File: config.mk
export PLATFORM = ihp-sg13g2
export DESIGN_NAME = ram_pkt_tx_flat
export DESIGN_NICKNAME = d
export VERILOG_FILES = /design/src/rtl/ram_pkt_tx_if.sv /design/src/rtl/ram_pkt_tx.sv /design/src/flat_wrapper.sv
export SDC_FILE = /design/constraint.sdc
export NUM_CORES = 1
export LEC_CHECK = 0
export ABC_AREA = 0
export BUFFER_PORTS_ARGS = -buffer_cell sg13g2_buf_2
export CORE_MARGIN = 20
export CORE_UTILIZATION = 46
export DETAILED_ROUTE_END_ITERATION = 7
export PLACE_DENSITY_LB_ADDON = 0.08
export SETUP_SLACK_MARGIN = 0.05
export SLEW_MARGIN = 20
export SYNTH_ARGS = -nofsm -noshare
export SYNTH_HDL_FRONTEND = slang
export SYNTH_SLANG_ARGS = --single-unit
File: constraint.sdc
create_clock -name clk -period 3.7 [get_ports clk]
set_input_delay 0.555 -clock clk [delete_from_list [all_inputs] [get_ports clk]]
set_output_delay 0.555 -clock clk [all_outputs]
set_load 0.05 [all_outputs]
File: src/rtl/ram_pkt_tx_if.sv
// Packet transmitter bus bundle: former handshake, packet RAM read port,
// byte stream towards the UDP/MAC side and status flags.
//   master : the transmitter (drives adr_rd, tx_*, end_tx, busy, crc_err)
//   slave  : the environment (former, packet RAM, byte sink)
interface ram_pkt_tx_if #(
  parameter int unsigned ADR_W = 11
);
  logic             start;
  logic [7:0]       channel;
  logic [15:0]      nbuf;
  logic [31:0]      crc_buf;
  logic [ADR_W-1:0] adr_rd;
  logic [31:0]      q_rd;
  logic [7:0]       tx_data;
  logic             tx_valid;
  logic             tx_ready;
  logic             tx_sop;
  logic             tx_eop;
  logic             end_tx;
  logic             busy;
  logic             crc_err;

  modport master (
    input  start, channel, nbuf, crc_buf, q_rd, tx_ready,
    output adr_rd, tx_data, tx_valid, tx_sop, tx_eop, end_tx, busy, crc_err
  );

  modport slave (
    output start, channel, nbuf, crc_buf, q_rd, tx_ready,
    input  adr_rd, tx_data, tx_valid, tx_sop, tx_eop, end_tx, busy, crc_err
  );
endinterface

File: src/rtl/ram_pkt_tx.sv
// Packet transmitter: streams a packet held in RAM as bytes.
// Packet = SYNC_BYTE, channel, nbuf[15:8], nbuf[7:0], W=nbuf>>2 RAM words
// (MSB byte first), crc_buf (MSB byte first).
// Ports:
//   clk    : clock, rising edge
//   rst    : asynchronous active-low reset
//   io_bus : ram_pkt_tx_if.master (start/channel/nbuf/crc_buf in, RAM read
//            port adr_rd/q_rd, tx_data/tx_valid/tx_ready/tx_sop/tx_eop,
//            end_tx, busy, crc_err)
// Optional macro TX_CRC_CHECK_EN: sums q_rd[31:16]+q_rd[15:0] over the payload
// and flags crc_err when the sum differs from crc_buf.
module ram_pkt_tx #(
  parameter logic [7:0]  SYNC_BYTE = 8'hA5,
  parameter int unsigned ADR_W     = 11
) (
  input logic          clk,
  input logic          rst,
  ram_pkt_tx_if.master io_bus
);

  typedef enum logic [2:0] {StIdle, StHdr, StFetch, StPay, StTrl, StDone} state_e;

  state_e           r_state;
  logic [7:0]       r_chan;
  logic [15:0]      r_nbuf;
  logic [31:0]      r_crc;
  logic [31:0]      r_word;
  logic [13:0]      r_widx;
  logic [1:0]       r_bcnt;
  logic [ADR_W-1:0] r_adr;
  logic [7:0]       r_data;
  logic             r_valid, r_sop, r_eop, r_end, r_busy;

  logic [13:0] w_nwords;
  logic        w_adv, w_last_word, w_accept, w_cap, w_fin;
  logic [7:0]  w_hdr_byte, w_pay_byte, w_crc_byte;

  assign w_nwords    = r_nbuf[15:2];
  // Output slot is free or its byte is being taken this cycle.
  assign w_adv       = !r_valid || io_bus.tx_ready;
  assign w_last_word = (r_widx == w_nwords - 14'd1);
  assign w_accept    = (r_state == StIdle) && io_bus.start && !r_busy;
  // Word capture: first word in FETCH, then the prefetched word as the
  // last byte of the current word is loaded.
  assign w_cap       = (r_state == StFetch) ||
                       ((r_state == StPay) && w_adv && (r_bcnt == 2'd3) && !w_last_word);
  assign w_fin       = (r_state == StTrl) && r_eop && io_bus.tx_ready;

  always_comb begin
    w_hdr_byte = SYNC_BYTE;
    w_pay_byte = r_word[31:24];
    w_crc_byte = r_crc[31:24];
    unique case (r_bcnt)
      2'd0: begin
        w_hdr_byte = SYNC_BYTE;
        w_pay_byte = r_word[31:24];
        w_crc_byte = r_crc[31:24];
      end
      2'd1: begin
        w_hdr_byte = r_chan;
        w_pay_byte = r_word[23:16];
        w_crc_byte = r_crc[23:16];
      end
      2'd2: begin
        w_hdr_byte = r_nbuf[15:8];
        w_pay_byte = r_word[15:8];
        w_crc_byte = r_crc[15:8];
      end
      default: begin
        w_hdr_byte = r_nbuf[7:0];
        w_pay_byte = r_word[7:0];
        w_crc_byte = r_crc[7:0];
      end
    endcase
  end

  always_ff @(posedge clk or negedge rst) begin
    if (!rst) begin
      r_state <= StIdle;
      r_chan  <= '0;
      r_nbuf  <= '0;
      r_crc   <= '0;
      r_word  <= '0;
      r_widx  <= '0;
      r_bcnt  <= '0;
      r_adr   <= '0;
      r_data  <= '0;
      r_valid <= 1'b0;
      r_sop   <= 1'b0;
      r_eop   <= 1'b0;
      r_end   <= 1'b0;
      r_busy  <= 1'b0;
    end else begin
      // A transferred byte empties the slot unless a state reloads it below.
      if (r_valid && io_bus.tx_ready) begin
        r_valid <= 1'b0;
        r_sop   <= 1'b0;
        r_eop   <= 1'b0;
      end
      if (w_cap) begin
        r_word <= io_bus.q_rd;
      end
      unique case (r_state)
        StIdle: begin
          if (w_accept) begin
            r_chan  <= io_bus.channel;
            r_nbuf  <= io_bus.nbuf;
            r_crc   <= io_bus.crc_buf;
            r_busy  <= 1'b1;
            r_adr   <= '0;
            r_widx  <= '0;
            r_bcnt  <= '0;
            r_state <= StHdr;
          end
        end
        StHdr: begin
          if (w_adv) begin
            r_data  <= w_hdr_byte;
            r_valid <= 1'b1;
            r_sop   <= (r_bcnt == 2'd0);
            r_eop   <= 1'b0;
            r_bcnt  <= r_bcnt + 2'd1;
            if (r_bcnt == 2'd3) begin
              r_state <= (w_nwords == 14'd0) ? StTrl : StFetch;
            end
          end
        end
        StFetch: begin
          // adr_rd has held word 0 since accept, so q_rd is already valid.
          r_widx  <= '0;
          r_bcnt  <= '0;
          if (w_nwords > 14'd1) begin
            r_adr <= ADR_W'(1);
          end
          r_state <= StPay;
        end
        StPay: begin
          if (w_adv) begin
            r_data  <= w_pay_byte;
            r_valid <= 1'b1;
            r_sop   <= 1'b0;
            r_eop   <= 1'b0;
            r_bcnt  <= r_bcnt + 2'd1;
            if (r_bcnt == 2'd3) begin
              if (w_last_word) begin
                r_state <= StTrl;
              end else begin
                r_widx <= r_widx + 14'd1;
                // Prefetch one word ahead, never past the last word.
                if (({1'b0, r_widx} + 15'd2) < {1'b0, w_nwords}) begin
                  r_adr <= ADR_W'({1'b0, r_widx} + 15'd2);
                end
              end
            end
          end
        end
        StTrl: begin
          if (r_eop) begin
            if (w_fin) begin
              r_end   <= 1'b1;
              r_state <= StDone;
            end
          end else if (w_adv) begin
            r_data  <= w_crc_byte;
            r_valid <= 1'b1;
            r_sop   <= 1'b0;
            r_eop   <= (r_bcnt == 2'd3);
            r_bcnt  <= r_bcnt + 2'd1;
          end
        end
        StDone: begin
          r_end   <= 1'b0;
          r_busy  <= 1'b0;
          r_state <= StIdle;
        end
        default: r_state <= StIdle;
      endcase
    end
  end

  assign io_bus.adr_rd   = r_adr;
  assign io_bus.tx_data  = r_data;
  assign io_bus.tx_valid = r_valid;
  assign io_bus.tx_sop   = r_sop;
  assign io_bus.tx_eop   = r_eop;
  assign io_bus.end_tx   = r_end;
  assign io_bus.busy     = r_busy;

`ifdef TX_CRC_CHECK_EN
  logic [31:0] r_sum;
  logic        r_crc_err;

  always_ff @(posedge clk or negedge rst) begin
    if (!rst) begin
      r_sum     <= '0;
      r_crc_err <= 1'b0;
    end else if (w_accept) begin
      r_sum     <= '0;
      r_crc_err <= 1'b0;
    end else begin
      if (w_cap) begin
        r_sum <= r_sum + {16'h0, io_bus.q_rd[31:16]} + {16'h0, io_bus.q_rd[15:0]};
      end
      if (w_fin) begin
        r_crc_err <= (r_sum != r_crc);
      end
    end
  end

  assign io_bus.crc_err = r_crc_err;
`else
  assign io_bus.crc_err = 1'b0;
`endif

endmodule

File: src/flat_wrapper.sv
// flat-port wrapper written by rule: the top's interface ports become plain ports
module ram_pkt_tx_flat 
#(
  parameter logic [7:0]  SYNC_BYTE = 8'hA5,
  parameter int unsigned ADR_W     = 11
)
  (clk, rst, io_bus_start, io_bus_channel, io_bus_nbuf, io_bus_crc_buf, io_bus_q_rd, io_bus_tx_ready, io_bus_adr_rd, io_bus_tx_data, io_bus_tx_valid, io_bus_tx_sop, io_bus_tx_eop, io_bus_end_tx, io_bus_busy, io_bus_crc_err);
  ram_pkt_tx_if #(.ADR_W(ADR_W)) io_bus_i ();
  input logic clk;
  input logic rst;
  input wire logic [$bits(io_bus_i.start)-1:0] io_bus_start;
  input wire logic [$bits(io_bus_i.channel)-1:0] io_bus_channel;
  input wire logic [$bits(io_bus_i.nbuf)-1:0] io_bus_nbuf;
  input wire logic [$bits(io_bus_i.crc_buf)-1:0] io_bus_crc_buf;
  input wire logic [$bits(io_bus_i.q_rd)-1:0] io_bus_q_rd;
  input wire logic [$bits(io_bus_i.tx_ready)-1:0] io_bus_tx_ready;
  output wire logic [$bits(io_bus_i.adr_rd)-1:0] io_bus_adr_rd;
  output wire logic [$bits(io_bus_i.tx_data)-1:0] io_bus_tx_data;
  output wire logic [$bits(io_bus_i.tx_valid)-1:0] io_bus_tx_valid;
  output wire logic [$bits(io_bus_i.tx_sop)-1:0] io_bus_tx_sop;
  output wire logic [$bits(io_bus_i.tx_eop)-1:0] io_bus_tx_eop;
  output wire logic [$bits(io_bus_i.end_tx)-1:0] io_bus_end_tx;
  output wire logic [$bits(io_bus_i.busy)-1:0] io_bus_busy;
  output wire logic [$bits(io_bus_i.crc_err)-1:0] io_bus_crc_err;
  assign io_bus_i.start = io_bus_start;
  assign io_bus_i.channel = io_bus_channel;
  assign io_bus_i.nbuf = io_bus_nbuf;
  assign io_bus_i.crc_buf = io_bus_crc_buf;
  assign io_bus_i.q_rd = io_bus_q_rd;
  assign io_bus_i.tx_ready = io_bus_tx_ready;
  assign io_bus_adr_rd = io_bus_i.adr_rd;
  assign io_bus_tx_data = io_bus_i.tx_data;
  assign io_bus_tx_valid = io_bus_i.tx_valid;
  assign io_bus_tx_sop = io_bus_i.tx_sop;
  assign io_bus_tx_eop = io_bus_i.tx_eop;
  assign io_bus_end_tx = io_bus_i.end_tx;
  assign io_bus_busy = io_bus_i.busy;
  assign io_bus_crc_err = io_bus_i.crc_err;
  ram_pkt_tx #(.SYNC_BYTE(SYNC_BYTE), .ADR_W(ADR_W)) u_core (.clk(clk), .rst(rst), .io_bus(io_bus_i));
endmodule
* Word level (Yosys, flattened, before mapping)
Index checks and enable logic that the tools add are counted.
** Storage, ports and cells
- Bits in registers :: 131
- Input bits :: 92
- Output and inout port bits :: 25
- Word-level logic and storage cells :: 125
** Cells by class
- Add/subtract/negate cells :: 4
- $lt $le $gt $ge :: 2
- Equality and inequality tests :: 22
- Multiplexer cells :: 53
- Reduce and logical (&&, ||, !) cells :: 30
** Operators with widths (number)
- one-hot mux 8 bit (3 select lines) :: 4
- 2-to-1 mux 11 bit :: 6
- 2-to-1 mux 14 bit :: 4
- one-hot mux 14 bit (3 select lines) :: 1
- one-hot mux 11 bit (3 select lines) :: 1
- 2-to-1 mux 8 bit :: 4
- 2-to-1 mux 3 bit :: 9
- != test 2 x 1 -> 1 bit (second input constant) :: 8
- adder 14 x 2 -> 15 bit (second input constant) :: 1
- less-than comparator 15 x 14 -> 1 bit :: 1
- one-hot mux 3 bit (5 select lines) :: 1
- adder 14 x 1 -> 14 bit (second input constant) :: 1
- == test 14 bit :: 1
- greater-than comparator 14 x 1 -> 1 bit (second input constant) :: 1
- logical NOT 14 bit :: 1
- 2-to-1 mux 1 bit :: 14
- subtractor 14 x 1 -> 14 bit (second input constant) :: 1
- != test 2 bit (second input constant) :: 5
- AND reduction 5 bit :: 2
- logical AND 1 bit :: 8
- one-hot mux 1 bit (2 select lines) :: 4
- one-hot mux 2 bit (4 select lines) :: 1
- AND reduction 8 bit :: 1
- AND reduction 7 bit :: 1
- other kinds (18) :: 30

* Longest topological paths before layout
Gate-level depths: netlist of the first run.
- Depth in word-level cells :: 7
- Mapped depth :: 13
- Gate-level depth less buffers :: 9

* Worst setup path after synthesis of the first run
OpenSTA, ideal clock, no wires.
- Kind :: reg2reg
- Start :: reg u_core.r_widx[2]
- End :: reg u_core.r_adr[5], in the netlist u_core.io_bus.adr_rd[5]
- Setup time :: 0.119 ns
- Arrival :: 1.708 ns
- Data required time :: 3.581 ns
- Setup slack :: 1.873 ns
- Cell stages (with the launch flop) :: 13
- Path buffers :: 3
- Period minus slack after synthesis :: 1.827 ns
- Cells stage by stage :: dfrbpq_1 > buf_16 > nand4_1 > buf_4 > nor4_2 > xor2_1 > a221oi_1 > a221oi_1 > a221oi_1 > o21ai_1 > buf_8 > and2_1 > a21o_1
** On the way
- Cells in the longest elaborated chain, start to end :: 6
- Elaborated cells between the ends (all ways) :: 11
- Classes of those cells :: 1 x add/sub; 1 x order compare; 3 x eq/ne; 5 x mux; 1 x reduce/logical
** RTL lines
- start: declaration :: line ram_pkt_tx.sv:28 : logic [13:0] r_widx;
- start signal: assignment :: line ram_pkt_tx.sv:148 : r_widx <= r_widx + 14'd1;
- branches (longest 6 deep; another with adder 14 x 2 -> 15 bit)
- end signal: assignment :: line ram_pkt_tx.sv:151 : r_adr <= ADR_W'({1'b0, r_widx} + 15'd2);
- end: declaration :: line ram_pkt_tx.sv:30 : logic [ADR_W-1:0] r_adr;
Parallel ways; which one is timed is not known. The select of a mux whose other input is x is not followed.
A chain may end at the register's enable or synchronous reset.

* Worst setup path after layout of the first run
- Start :: reg u_core.r_widx[2]
- End :: reg u_core.r_adr[2], in the netlist u_core.io_bus.adr_rd[2]
The elaborated chain is that of the path after synthesis.

==> flow_summary_export.csv, run 1 <==
group,metric,value,unit
sta,fin_crit_sh,66.5,%
place,gp_congestion,0.567,
sta,drv_slew,0,
logic_synthesis,synth-seq-cells,131,
critical_path,r2r_setup_slack,1.24,ns
cts,clk_latency,0.37,ns
sta,fin_worst_hold_slack,0.284,ns
detailed_routing,drc,0,
detailed_routing,viasPerCell,6.80,
power,peakVddDrop,3.79,mV
cells_and_area,diodes,0,
sta,fin_skew,0.00770,ns
sta,finalCriticalPeriod,2.46,ns
floorplanning,tap_cells,0,
cells_and_area,area_delta_synth_final,18.6,%
cells_and_area,final_cell_mix,"131 x dfrbpq_1, 115 x buf_2, 95 x mux2_1",
detailed_routing,wl_per_cell,32.4,µm
global_routing,antenna_found_initial,0,
cells_and_area,layout-drive-gt1-share,18.9,%
cts,postCtsSetupBuffers,0,
hold_path,hold_class,"flip-flop to flip-flop",
critical_path,cpPeakStageDelay,0.44,ns
critical_path,r2r_cells,9,
logic_synthesis,syn_inst,736,
detailed_routing,wl,29600,µm
cts,cts_buffers,49,
sta,worstMarginPinSlew,0.781,ns
run_status,status,"finished with violations",
global_routing,grt_max_degree,17,
global_routing,grt_usage,8.95,%
sta,setup_slack,1.24,ns
run_status,violations,"fanout limit",
cts,cts-root-buf,"buf_8",
hold_path,min_from,"u_core.io_bus.adr_rd[0]",
cts,cts_tree,"built",
place,io_buffers,115,
hold_path,hold_end,"u_core.io_bus.adr_rd[0]",
critical_path,end_kind,"flip-flop",
floorplanning,dieWidth,211,µm
critical_path,start_kind,"flip-flop",
logic_synthesis,avgSynthCellArea,18.3,µm²
logic_synthesis,ys_seq_area_share,47.7,%
sta,fin_setup_tns,0,ns
critical_path,r2r_end,"u_core.io_bus.adr_rd[2]",
power,leakage,0.877,µW
cells_and_area,nets,1005,
logic_synthesis,yosysTopAreaCellShare,47.7,%
critical_path,slowest_stage,"a221oi_1",
critical_path,required,3.95,ns
critical_path,crit_path_frequent_cell,"a221oi_1",
logic_synthesis,synth_warnings,1,
floorplanning,initial_utilization,47.5,%
power,p_per_area,409,nW/µm²
critical_path,r2r_start,"u_core.r_widx[2]",
global_routing,overflow,0,
cts,h-tree-depth,5,
sta,rsz0062_at_grt,"no",
critical_path,cp.arrival,2.71,ns
sta,max-slew-margin-rel,68.8,%
logic_synthesis,post-synth-top-area-cell,"dfrbpq_1",
cts,clockBufferDepth,3,
logic_synthesis,synth_area_leaders,"dfrbpq_1 48%, mux2_1 13%, o21ai_1 5.1%",
logic_synthesis,netlist_area,13500,µm²
place,dpl.hpwl,23300,µm
sta,hold_viol,0,
cts,clk_pin_slew,0.02,ns
sta,fmax,0.407,GHz
floorplanning,fp.dieH,211,µm
critical_path,critPathTopFamily,"simple AND/OR/NAND/NOR gates",
critical_path,worstPathCellList,"nand4_1 -> nor3_1 -> mux2_1 -> nand2_1 -> nor4_1 -> a221oi_1 -> a221oi_1 -> nor2_2 -> a21o_1",
cells_and_area,fin_util,56.3,%
floorplanning,rows,44,
global_routing,grt_pass1_wl,45900,µm
sta,setup_viol,0,
cells_and_area,mostFrequentLayoutCell,"dfrbpq_1",
place,dp_slack,1.26,ns
critical_path,crit_buf_inv,0,
floorplanning,dieArea,44500,µm²
power,total_power,6530,µW
global_routing,grt_pass1_vias,6556,
logic_synthesis,synth_fp_nets,828,
logic_synthesis,dominantRegCellSynth,"dfrbpq_1",
detailed_routing,dr.pass1.iters,4,
sta,drv_fanout,1,
floorplanning,ioPinCount,117,
logic_synthesis,synth.distinct_cells,37,
flow_run,cap_violations,0,
detailed_routing,ant_nets,0,
critical_path,cp_max_fo,8,
critical_path,crit_type,"flip-flop to flip-flop",
floorplanning,core,28300,µm²
hold_path,min_path_cells,2,
cts,post_cts_resized,0,
cts,hold_buffers,0,
detailed_routing,drtIter0Drc,368,
cts,clock_sinks,131,
detailed_routing,vias,6219,
[through the flow]
step                area, µm²  instances
floorplan               13500        736
global placement        14400        862
detailed placement      14400        862
CTS                     16000        914
global route            16000        914
finish                  16000        914
[cell families after synthesis]
family          count (synthesis)  share of synthesized area, %
compound gates                161                          12.0
xor+xnor                       20                          2.16
buf+inv                        91                          5.67
flops                         131                          47.7
mux                           111                          17.3
other cells                     1                        0.0540
simple gates                  221                          15.1
[Yosys cell counts (4+ instances only)]
library cell,n
and4_1,6
o21ai_1,75
xnor2_1,13
nand2_1,54
mux2_1,95
nor2b_1,8
a21oi_1,42
nand4_1,6
nor3_1,28
buf_4,4
nand3_1,22
buf_1,45
dfrbpq_1,131
xor2_1,7
and2_1,16
a21o_1,14
or2_1,10
nand2b_1,17
mux4_1,16
a221oi_1,13
buf_2,20
nand3b_1,5
nor4_1,10
a22oi_1,17
inv_1,19
nor2_1,24
[registers in the layout, summed over array words and instances, names as in the netlist]
register / cells
u_core.r_crc: 32
u_core.r_word: 32
u_core.r_nbuf: 16
u_core.r_widx: 14
u_core.io_bus.adr_rd: 11
u_core.io_bus.tx_data: 8
u_core.r_chan: 8
u_core.r_state: 3
u_core.r_bcnt: 2
u_core.io_bus.busy: 1
u_core.io_bus.end_tx: 1
u_core.io_bus.tx_eop: 1
u_core.io_bus.tx_sop: 1
u_core.io_bus.tx_valid: 1
[metal layers]
layer / GRT usage, % / routed length (µm)
Metal5: 0 / 27
Metal2: 22.4 / 15200
Metal4: 0 / 1140
Metal3: 14.3 / 13200
[tightest hold or removal path: cells and delay by family, from the launching register on]
family / cells / cell delay (ns)
AO/OA/AOI/OAI: 1 / 0.04
flip-flops: 1 / 0.17
AND/OR/NAND/NOR: 1 / 0.04
[final cells by class]
cell class / instances / area, µm²
Sequential cell: 131 / 6420
Timing Repair Buffer: 198 / 1650
Multi-Input combinational cell: 513 / 6270
Tie cell: 1 / 7.26
Inverter: 19 / 103
Clock buffer: 49 / 1500
Clock inverter: 3 / 16.3
Fill cell: 1532 / 12400
[where the power goes]
| part | internal, µW | total (µW) | switching [µW] |
|---|---|---|---|
| Clock | 1280 | 1810 | 529 |
| Combinational | 854 | 1780 | 925 |
| Sequential | 2680 | 2940 | 261 |
[worst max-delay path by stage]
| stage | slack [ns] | cells after the start | end | from |
|---|---|---|---|---|
| floorplan | 1.87 | 12 | u_core.io_bus.adr_rd[5] | u_core.r_widx[2] |
| global placement | 1.35 | 10 | u_core.io_bus.adr_rd[5] | u_core.r_widx[2] |
| detailed placement | 1.26 | 9 | u_core.io_bus.adr_rd[2] | u_core.r_widx[2] |
| CTS | 1.23 | 9 | u_core.io_bus.adr_rd[2] | u_core.r_widx[2] |
| global route | 1.05 | 9 | u_core.io_bus.adr_rd[2] | u_core.r_widx[2] |
| finish | 1.24 | 9 | u_core.io_bus.adr_rd[2] | u_core.r_widx[2] |
Note: power is estimated with default switching activity, not from simulation.
==> run 2: changes to the inputs <==
- clock period: 3.7 -> 2.5 ns (I/O delays scaled with it)
==> run 2 against run 1 <==
  * The run still ends with fanout limit unresolved
  * Setup slack lost 1.0 ns
  * Routed wire length grew 1.1%
  * Hold slack lost 0.11 ns
  * Register-to-register slack lost 1.0 ns
  * Core utilization grew 0.48 points
  * Critical path type unchanged
  * Largest cell class unchanged
  * Highest routed layer unchanged
==> flow_summary_export.csv, run 2 (synthesis gave the netlist of run 1 again) <==
group,metric,value,unit
cts,h-tree-depth,5,
critical_path,cp_max_fo,8,
cts,postCtsSetupBuffers,0,
cells_and_area,top_regs,"u_core.r_crc x32, u_core.r_word x32, u_core.r_nbuf x16",
cts,cts_tree,"built",
floorplanning,initial_utilization,47.5,%
sta,max-slew-margin-rel,72.2,%
sta,setup_viol,0,
run_status,violations,"fanout limit",
power,p_sw,2550,µW
floorplanning,ioPinCount,117,
detailed_routing,dr.pass1.iters,5,
floorplanning,dieArea,44500,µm²
global_routing,grt_max_degree,17,
detailed_routing,wl_metal2,15500,µm
sta,hold_viol,0,
power,total_power,9700,µW
critical_path,crit_type,"flip-flop to flip-flop",
sta,rsz0062_at_grt,"no",
cells_and_area,nets,1015,
detailed_routing,wl_metal4,978,µm
critical_path,cp.arrival,2.53,ns
detailed_routing,drtIter0Drc,323,
place,gp_congestion,0.559,
cells_and_area,mostFrequentLayoutCell,"dfrbpq_1",
cts,clk_latency,0.37,ns
cts,cts-root-buf,"buf_8",
floorplanning,tap_cells,0,
sta,fmax,0.438,GHz
global_routing,antenna_found_initial,0,
cells_and_area,area_delta_synth_final,19.7,%
cts,clockBufferDepth,3,
power,peakVddDrop,15.4,mV
detailed_routing,dr_wl_metal3,13400,µm
cells_and_area,layout-drive-gt1-share,19.6,%
power,p_clk_share,27.5,%
cts,post_cts_resized,0,
cts,cts_buffers,49,
cells_and_area,final_cell_mix,"131 x dfrbpq_1, 119 x buf_2, 95 x mux2_1",
power,p_per_area,603,nW/µm²
power,pwr-share-comb,27.5,%
critical_path,required,2.74,ns
detailed_routing,ant_nets,0,
cts,hold_buffers,0,
cells_and_area,fin_cells,924,
run_status,status,"finished with violations",
sta,fin_setup_tns,0,ns
global_routing,grt_pass1_vias,6546,
cts,clk_pin_slew,0.03,ns
floorplanning,rows,44,
power,cellInternalPower,7150,µW
cells_and_area,diodes,0,
sta,fin_skew,0.0132,ns
power,pwr-share-seq,45.0,%
global_routing,grt_usage,8.95,%
critical_path,end_kind,"flip-flop",
sta,fin_crit_sh,91.3,%
power,swShare,26.3,%
hold_path,hold_class,"input port to flip-flop",
detailed_routing,wl_per_cell,32.4,µm
detailed_routing,drc,0,
global_routing,overflow,0,
detailed_routing,viasPerCell,6.72,
power,leakage,0.876,µW
place,place_inst,870,
cts,clock_sinks,131,
floorplanning,fp.dieH,211,µm
sta,drv_fanout,1,
detailed_routing,vias,6208,
sta,finalCriticalPeriod,2.28,ns
place,io_buffers,115,
flow_run,cap_violations,0,
global_routing,grt_pass1_wl,45800,µm
floorplanning,core,28300,µm²
sta,worstMarginPinSlew,0.696,ns
detailed_routing,wl,29900,µm
sta,drv_slew,0,
critical_path,start_kind,"flip-flop",
place,dpl.hpwl,23700,µm
floorplanning,dieWidth,211,µm
[run 2: cell type report]
cell class | instances | area [µm²]
fill | 1493 | 12200
sequential | 131 | 6420
multi-input combinational | 513 | 6270
timing repair buffer | 208 | 1780
clock buffer | 49 | 1500
inverter | 19 | 103
clock inverter | 3 | 16.3
tie | 1 | 7.26
[run 2: final timing paths]
kind                                 startpoint                  endpoint  slack (ns)  depth (start not counted)
max                            u_core.r_widx[6]   u_core.io_bus.adr_rd[5]        0.22                         10
min                             io_bus_nbuf[10]         u_core.r_nbuf[10]        0.18                          3
min reg2reg                u_core.io_bus.end_tx      u_core.io_bus.end_tx        0.29                          2
min in group asynchronous                   rst         u_core.r_word[25]        0.26                          1
max in group asynchronous                   rst  u_core.io_bus.adr_rd[10]        1.44                          4
max reg2reg                    u_core.r_widx[6]   u_core.io_bus.adr_rd[5]        0.22                         10
[run 2: metal layers]
metal | part of all wire (%) | track usage [%]
Metal2 | 52 | 21.9
Metal3 | 45 | 14.5
Metal4 | 3.3 | 0.238
Metal5 | 0.064 | 0
[run 2: stage by stage]
| step | instance area (µm²) | setup WS (ns) | util (%) | hold slack, ns |
|---|---|---|---|---|
| 4_1_cts | 16100 | 0.175 | 56.7 | 0.156 |
| 2_1_floorplan | 13500 | 0.673 | - | 0.299 |
| 5_1_grt | 16100 | 0.0572 | 56.8 | 0.142 |
| 6_report | 16100 | 0.217 | 56.8 | 0.177 |
| 3_5_place_dp | 14600 | 0.186 | 51.4 | 0.281 |
| 3_3_place_gp | 14600 | 0.326 | 51.4 | 0.281 |
[run 2: worst max-delay path, cell delays in order (launching register included)]
cell and delay [ns]:
dfrbpq_1 0.24, nand3_1 0.33, nor3_1 0.30, mux2_1 0.21, nand2_1 0.07, nor4_1 0.21, a221oi_1 0.16, o21ai_1 0.28
buf_2 0.19, and2_1 0.11, a21o_1 0.06
[run 2: power groups by stage]
stage / Sequential, µW / Clock [µW] / Combinational [µW]
detailed placement: 4390 / 0 / 2660
floorplan: 4320 / 0 / 1970
CTS: 4380 / 2700 / 2670
global placement: 4380 / 0 / 2640
global route: 4440 / 2800 / 2920
finish: 4360 / 2670 / 2670
